### src/rtl/ser_pkg.sv
// Shared types for the parallel-to-serial word feeder.
package ser_pkg;

   typedef enum logic {
      S_IDLE,
      S_SHIFT
   } ser_state_t;

endpackage

### src/rtl/serial_word_feeder.sv
// Parallel-to-serial feeder: takes WIDTH-bit words on valid/ready and emits
// them one bit per cycle, chaining back-to-back words into a gapless stream.
module serial_word_feeder
   import ser_pkg::*;
#(
   parameter int WIDTH     = 8,
   parameter bit MSB_FIRST = 1'b1
) (
   input  logic             clk,
   input  logic             rst_n,
   input  logic [WIDTH-1:0] in_data,
   input  logic             in_valid,
   output logic             in_ready,
   input  logic             hold,
   output logic             ser_out,
   output logic             ser_valid,
   output logic             word_start,
   output logic             busy
);

   localparam int CNT_W = $clog2(WIDTH);
   localparam logic [CNT_W-1:0] LAST_IDX = CNT_W'(WIDTH - 1);

   ser_state_t       state_q, state_d;
   logic [WIDTH-1:0] shift_q, shift_d;
   logic [CNT_W-1:0] bit_cnt_q, bit_cnt_d;

   logic shifting;
   logic last_bit;
   logic xfer;

   always_comb begin
      // NOTE: every variable gets a default before any branch so no latch is inferred.
      state_d    = state_q;
      shift_d    = shift_q;
      bit_cnt_d  = bit_cnt_q;
      ser_out    = 1'b0;

      shifting   = (state_q == S_SHIFT);
      last_bit   = (bit_cnt_q == LAST_IDX);
      busy       = shifting;
      in_ready   = !shifting || (last_bit && !hold);
      xfer       = in_valid && in_ready;
      ser_valid  = shifting && !hold;
      word_start = ser_valid && (bit_cnt_q == '0);

      if (shifting) begin
         ser_out = MSB_FIRST ? shift_q[WIDTH-1] : shift_q[0];
      end

      if (shifting && !hold) begin
         shift_d = MSB_FIRST ? (shift_q << 1) : (shift_q >> 1);
         if (last_bit) begin
            bit_cnt_d = '0;
            state_d   = S_IDLE;
         end else begin
            bit_cnt_d = bit_cnt_q + CNT_W'(1);
         end
      end

      // A load on the last bit overrides the drop to idle, keeping the stream gapless.
      if (xfer) begin
         shift_d   = in_data;
         bit_cnt_d = '0;
         state_d   = S_SHIFT;
      end
   end

   always_ff @(posedge clk or negedge rst_n) begin
      if (!rst_n) state_q <= S_IDLE;
      else        state_q <= state_d;
   end

   always_ff @(posedge clk or negedge rst_n) begin
      if (!rst_n) shift_q <= '0;
      else        shift_q <= shift_d;
   end

   always_ff @(posedge clk or negedge rst_n) begin
      if (!rst_n) bit_cnt_q <= '0;
      else        bit_cnt_q <= bit_cnt_d;
   end

endmodule

### config.mk
export PLATFORM = asap7
export DESIGN_NAME = serial_word_feeder
export DESIGN_NICKNAME = d
export VERILOG_FILES = /design/src/rtl/ser_pkg.sv /design/src/rtl/serial_word_feeder.sv
export SDC_FILE = /design/constraint.sdc
export NUM_CORES = 1
export LEC_CHECK = 0
export BUFFER_PORTS_ARGS = -buffer_cell BUFx2_ASAP7_75t_R
export CORE_MARGIN = 0.5
export CORE_UTILIZATION = 30
export CORNER = TC
export DETAILED_ROUTE_END_ITERATION = 8
export SLEW_MARGIN = 20
export SYNTH_ARGS = -nofsm -noshare
export SYNTH_HDL_FRONTEND = slang
export SYNTH_SLANG_ARGS = --single-unit
### constraint.sdc
# times in ps, capacitances in fF
create_clock -name clk -period 270 [get_ports clk]
set_clock_uncertainty 5 [all_clocks]
set_input_delay 40.5 -clock clk [delete_from_list [all_inputs] [get_ports clk]]
set_output_delay 40.5 -clock clk [all_outputs]
set_load 5 [all_outputs]
==> Word-level counts from Yosys, hierarchy flattened <==
Cells that the tools add are included.
{ "totals": {"ff_bits": 12, "out_inout_bits": 5} }
{ "classes": {"addsub": 1, "n_eq_ne": 1, "n_mux": 9, "n_reduce_logical": 11} }
{ "op_table": {"columns": ["op", "n"], "rows": [
  ["8-bit two-way mux", 2],
  ["3-bit two-way mux", 3],
  ["1-bit logical AND", 4],
  ["1-bit two-way mux", 4],
  ["2-bit nonzero test", 2],
  ["3-bit by 1-bit adder with 3-bit output, second input constant", 1],
  ["3-bit equality test, second input constant", 1],
  ["3-bit zero test", 1],
  ["1-bit zero test", 2],
  ["2-bit AND reduction", 1],
  ["1-bit logical OR", 1]
]} }

==> Longest topological paths before layout <==
Gate-level depths: netlist (run 1).
{ "logic_depth": {"depth_word": 6, "mapped_depth": 4} }

==> Least setup slack after synthesis (run 1) <==
OpenSTA, ideal clock, no wires.
{ "synth_timing": {"path_kind": "register -> output", "from": "reg bit_cnt_q[0]", "to": "out in_ready", "arrival_ps": 182.4, "setup_slack_ps": 42.1, "path_stages_with_launch": 4, "cell_sequence": "DFFASRHQNx1 > OR4x1 > BUFx3 > NAND2x1"} }
{ "synth_between": {"elab_chain_cells": 3} }
{ "synth_rtl": {"columns": ["item", "line_no", "text"], "rows": [
  ["start: declaration", "serial_word_feeder.sv:26", "logic [CNT_W-1:0] bit_cnt_q, bit_cnt_d;"],
  ["start signal: assignment", "serial_word_feeder.sv:81", "else bit_cnt_q <= bit_cnt_d;"],
  ["3-bit equality test", "serial_word_feeder.sv:40", "last_bit = (bit_cnt_q == LAST_IDX);"],
  ["1-bit logical AND", "serial_word_feeder.sv:42", "in_ready = !shifting || (last_bit && !hold);"],
  ["1-bit logical OR", "serial_word_feeder.sv:42", null],
  ["end: declaration", "serial_word_feeder.sv:13", "output logic in_ready,"]
]} }
No other way between the ends.

==> Worst setup path after layout (run 1) <==
{ "layout_timing": {"from": "reg bit_cnt_q[1]", "to": "out in_ready"} }
The elaborated chain is that of the path after synthesis.

==> results of run 1 <==
-- through the flow --
stage               total power, mW  setup slack (ps)  utilization, %
finish                        0.279              8.15            43.7
global route                  0.290              4.02            43.7
detailed placement            0.229              16.9            41.0
CTS                           0.281              10.4            43.7
global placement              0.227              18.9            41.0
floorplan                     0.204              42.1               -
-- sequential cells by signal, summed over array words and instances, names as in the netlist --
signal	cells
shift_q	8
bit_cnt_q	3
busy	1
-- cells by family after synthesis --
family | after synthesis
buffers and inverters | 7
flip-flops | 12
other | 1
AND/OR/NAND/NOR | 12
AO/OA/AOI/OAI | 34
XOR/XNOR | 1
-- report_power, final --
group | internal (mW) | leakage, nW | switching [mW]
sequential | 0.0872 | 2.22 | 0.0131
clock | 0.0237 | 0.443 | 0.0179
combinational | 0.0712 | 7.56 | 0.0664
total | 0.182 | 10.2 | 0.0973
-- worst register-to-register path: cells and delay by family, from the launching register on --
kind | cells | stage delay [ps]
AND/OR/NAND/NOR | 2 | 104
AO/OA/AOI/OAI | 1 | 63
flip-flops | 1 | 67
-- layout by cell type, fill, tap and decap left out, types with 2 or more instances in the layout --
cell type,instances
TIEHIx1,12
NOR2x1,3
DFFASRHQNx1,12
OA21x2,7
BUFx2,20
AOI21x1,8
NAND2x1,2
OR3x1,2
AO21x1,9
AOI211x1,8
BUFx3,11
-- worst paths after layout --
path                              startpoint           end  cells past startpoint
worst max register to register  bit_cnt_q[1]  bit_cnt_q[1]                      3
max in group asynchronous              rst_n          busy                      2
worst min register to register    shift_q[2]    shift_q[3]                      2
worst min-delay path                   rst_n    shift_q[7]                      2
worst max-delay path            bit_cnt_q[1]      in_ready                      3
min in group clk                  in_data[7]    shift_q[7]                      3
-- what timing repair did --
action                                 CTS  global route
setup endpoints to repair                1             0
resized for setup                        1             0
hold buffers                             1             0
endpoints found under the hold margin   12             0
setup buffers                            4             0
-- area by class of cell --
class,instances,area (um2)
flip-flops and latches,12,4.55
clock buffers,4,0.394
well taps,42,1.22
fillers,188,18.6
inverters,2,0.102
multi-input cells,47,5.32
repair buffers,29,2.35
tie cells,12,0.525
-- per-layer routing --
layer	part of all wire, %	wire length, um
M2	37	74
M3	53	106
M4	7.5	15
M5	1.5	3
M6	0	0
M7	0	0
==> impl_metrics.toml, run 1 <==
[timing]
fmax_ghz = 3.82
hold_slack_ps = 6.36
rsz0062_at_grt = "false"
finalSetupViolations = 0
slew_violations = 0
final.min_clock_period_ps = 262
final_hold_viol_count = 0
period_share_pct = 97.0
worst_pin_slew_ps = 106
max_slew_margin_pct = 66.9
tns_ps = 0

[cts]
clock_sink_count = 12
clockBufferDepth = 2
clkSlewWorstSetupHoldPaths_ps = 24
tritoncts = "built"
clockRootBuffer = "BUFx2"
cts_inserted_buffers = 3
h-tree-depth = 1
clock_latency_ps = 41

[finish]
nets = 119
syn2layout_area_growth_pct = 38.4
final_cells = 148
layout-drive-gt1-share_pct = 42.5
final_area_um2 = 14.5
diodes = 0

[place]
gp_congestion = 0.472
io_buffers = 16
post_dp_cell_area_um2 = 13.6
place_inst = 139
dp_hpwl_um = 144

[status]
status = "completed"

[synthesis]
yosysWarnings = 1
yosys.area.top_type = "DFFASRHQNx1"
synth_compound_area_share_pct = 38.9
synth-simple-area-share_pct = 10.3
synth_cells = 67
synth_xor_area_share_pct = 1.53
synth_area_leaders = "DFFASRHQNx1, AOI211x1, AOI21x1"
synth_top_flop_cell = "DFFASRHQNx1"
synth-seq-cells = 12
synth_common_cells = "DFFASRHQNx1, AO21x1, AOI211x1, AOI21x1, OA21x2"
netlist.area_leader.share_pct = 43.5
seq_area_frac_synth_pct = 43.5
synth.cell_area_um2 = 10.5
syn_avg_cell_area_um2 = 0.156
synth_comb_area_leader = "compound AO/OA/AOI/OAI gates"
synth.most_common_cell = "DFFASRHQNx1"
async_flop_share_pct = 100
synth_cell_types = 22
synthAdderAreaFrac_pct = 0

[global_route]
grt_first_pass_wirelength_um = 348
grt_util_m2_pct = 11.6
gr-total-overflow = 0
gr-max-usage-layer = "M3"
grt_pass1_vias = 821
grt_max_degree = 14
use_m4_pct = 2.69
m3_usage_pct = 12.5
track_usage_pct = 5.80

[routing]
wl_per_cell_um = 1.35
antenna_left = 0
routed_wirelength_um = 200
vias = 800
detail_route.iter0.violations = 14
drc = 0
drt_pass1_iterations = 3
drt-vias-per-instance = 5.41

[critical_path]
path_max_fanout = 7
rrSetupSlack_ps = 30
slowest_delay_ps = 67
crit_chain = "OR4x2 -> NAND2x1 -> BUFx2"
worst-path-buf-inv = 1
arrival_ps = 216
worst_ep_required_time_ps = 225
crit_family = "simple AND/OR/NAND/NOR gates"
crit_path_top_delay_cell = "DFFASRHQNx1"
critPathCaptureType = "output pin"
critPathKind = "reg2out"
critPathLaunchType = "register"

[worst_hold_path]
hold_path.class = "in2async"

[die]
num_rows = 21
io_pins = 17
core_um2 = 33.1
die_h_um = 6.90
die-area_um2 = 47.7
die_w_um = 6.90
start_util_pct = 31.6

[power_and_ir_drop]
leakage_nw = 10.2
peakVddDrop_uv = 9040
powerDensity_mw_per_mm2 = 19300

[flow_run]
cap_violations = 0
Power figures use the tool's default switching activity.
==> run 2, diff against run 1 <==
--- a/config.mk
+++ b/config.mk
@@ -7,9 +7,10 @@
 export LEC_CHECK = 0
 export BUFFER_PORTS_ARGS = -buffer_cell BUFx2_ASAP7_75t_R
 export CORE_MARGIN = 0.5
-export CORE_UTILIZATION = 30
+export CORE_UTILIZATION = 45
 export CORNER = TC
 export DETAILED_ROUTE_END_ITERATION = 8
+export PLACE_DENSITY = 0.69
 export SLEW_MARGIN = 20
 export SYNTH_ARGS = -nofsm -noshare
 export SYNTH_HDL_FRONTEND = slang
==> run 2 against run 1 <==
Effect of this change: worst setup slack better by 1.0 ps; sequential share of layout area grew 0.85 points; final cell count fell by 5.4%; critical endpoint unchanged; largest cell class unchanged.
==> impl_metrics.toml, run 2 (synthesis results as in run 1) <==
[status]
status = "completed"

[routing]
drt_pass1_iterations = 2
wl_per_cell_um = 1.38
drt-vias-per-instance = 5.58
antenna_left = 0
routed_wirelength_um = 193
detail_route.iter0.violations = 1
drc = 0
vias = 781

[global_route]
m3_usage_pct = 15.1
gr-max-usage-layer = "M2"
grt_first_pass_wirelength_um = 328
use_m4_pct = 2.50
track_usage_pct = 7.67
grt_util_m2_pct = 17.3
grt_pass1_vias = 791
gr-total-overflow = 0
grt_max_degree = 14

[cts]
clock_latency_ps = 40
cts_inserted_buffers = 3
tritoncts = "built"
h-tree-depth = 1
clkSlewWorstSetupHoldPaths_ps = 22
clockRootBuffer = "BUFx2"
clockBufferDepth = 2
clock_sink_count = 12

[die]
start_util_pct = 47.9
io_pins = 17
num_rows = 17
die_h_um = 5.82
die-area_um2 = 33.9
core_um2 = 21.8
die_w_um = 5.82

[power_and_ir_drop]
p_total_mw = 0.270
leakage_nw = 9.83
peakVddDrop_uv = 6480
powerDensity_mw_per_mm2 = 19200

[timing]
finalSetupViolations = 0
hold_slack_ps = 8.54
final.min_clock_period_ps = 261
period_share_pct = 96.6
slew_violations = 0
final_hold_viol_count = 0
max_slew_margin_pct = 66.5
worst_pin_slew_ps = 107
tns_ps = 0
fmax_ghz = 3.83
rsz0062_at_grt = "false"

[critical_path]
slowest_delay_ps = 69
rr_startpoint = "bit_cnt_q[1]"
worst_ep_required_time_ps = 225
rr_worst_depth = 3
critPathCaptureType = "output pin"
crit_chain = "OR4x2 -> NAND2x1 -> BUFx2"
crit_path_top_delay_cell = "DFFASRHQNx1"
reg2reg_to = "bit_cnt_q[1]"
critPathKind = "reg2out"
rrSetupSlack_ps = 28
critPathLaunchType = "register"
path_max_fanout = 6
arrival_ps = 215

[finish]
nets = 120
syn2layout_area_growth_pct = 34.7
layout_commonest_cell = "BUFx2"
final_cell_mix = "BUFx2, BUFx3, DFFASRHQNx1, TIEHIx1, AO21x1"
layout-drive-gt1-share_pct = 42.5
diodes = 0
largest_register_ff_count = 8
top_register = "shift_q"

[flow_run]
cap_violations = 0

[worst_hold_path]
hold_path.class = "in2async"

[place]
gp_congestion = 0.489
dp_hpwl_um = 136
io_buffers = 16
==> run 2: changes by cell type in the layout (fill, tap and decap cells not counted) <==
cell / previous run / this run
BUFx3: 11 / 13
BUFx6f: 1 / 0
BUFx8: 1 / 0
==> run 2: report_power, final <==
| group | leakage [nW] | total (mW) | internal (mW) | switching [mW] |
|---|---|---|---|---|
| Combinational | 7.40 | 0.141 | 0.0745 | 0.0663 |
| Sequential | 2.22 | 0.102 | 0.0873 | 0.0144 |
| Clock | 0.205 | 0.0278 | 0.0115 | 0.0163 |
| Total | 9.83 | 0.270 | 0.173 | 0.0971 |
==> run 2: final cells by class <==
cell class / instances / area [um2]
sequential: 12 / 4.55
fill: 135 / 7.73
tap: 34 / 0.991
inverter: 2 / 0.102
tie: 12 / 0.525
multi-input combinational: 47 / 5.32
clock buffer: 3 / 0.219
timing repair buffer: 30 / 2.38
==> run 2: worst max-delay path by stage <==
stage	start	end	slack, ps	depth (start not counted)
global placement	bit_cnt_q[1]	bit_cnt_q[1]	22	3
finish	bit_cnt_q[1]	in_ready	9	3
floorplan	bit_cnt_q[0]	in_ready	42	3
global route	bit_cnt_q[1]	in_ready	2	3
detailed placement	bit_cnt_q[1]	bit_cnt_q[1]	20	3
CTS	bit_cnt_q[1]	in_ready	0.2	3
==> run 2: repair_timing <==
item                       CTS  global route
hold endpoints to repair    12             0
setup endpoints to repair    1             1
hold buffers                 1             0
gates cloned                 0             0
resized for setup            0             1
setup buffers                3             4
==> run 2: worst max-delay path: cells and delay by family, from the launching register on <==
kind	cells	cell delay, ps
flip-flops	1	69
AND/OR/NAND/NOR	2	76
buffers and inverters	1	30
==> run 2: routing by layer <==
metal | wire length [um] | vias to the layer above
M1 | - | 310
M5 | 4 | 0
M2 | 75 | 423
M4 | 14 | 10
M7 | 0 | -
M3 | 99 | 38
M6 | 0 | 0
==> run 2: metrics by stage <==
step           setup slack, ps  util, %  instance area [um2]  instances
2_1_floorplan             42.1        -                 10.9         78
3_3_place_gp              21.7     60.4                 13.2        129
3_5_place_dp              20.5     60.4                 13.2        129
4_1_cts                  0.165     62.9                 13.7        136
5_1_grt                   2.28     64.6                 14.1        140
6_report                  9.18     64.6                 14.1        140
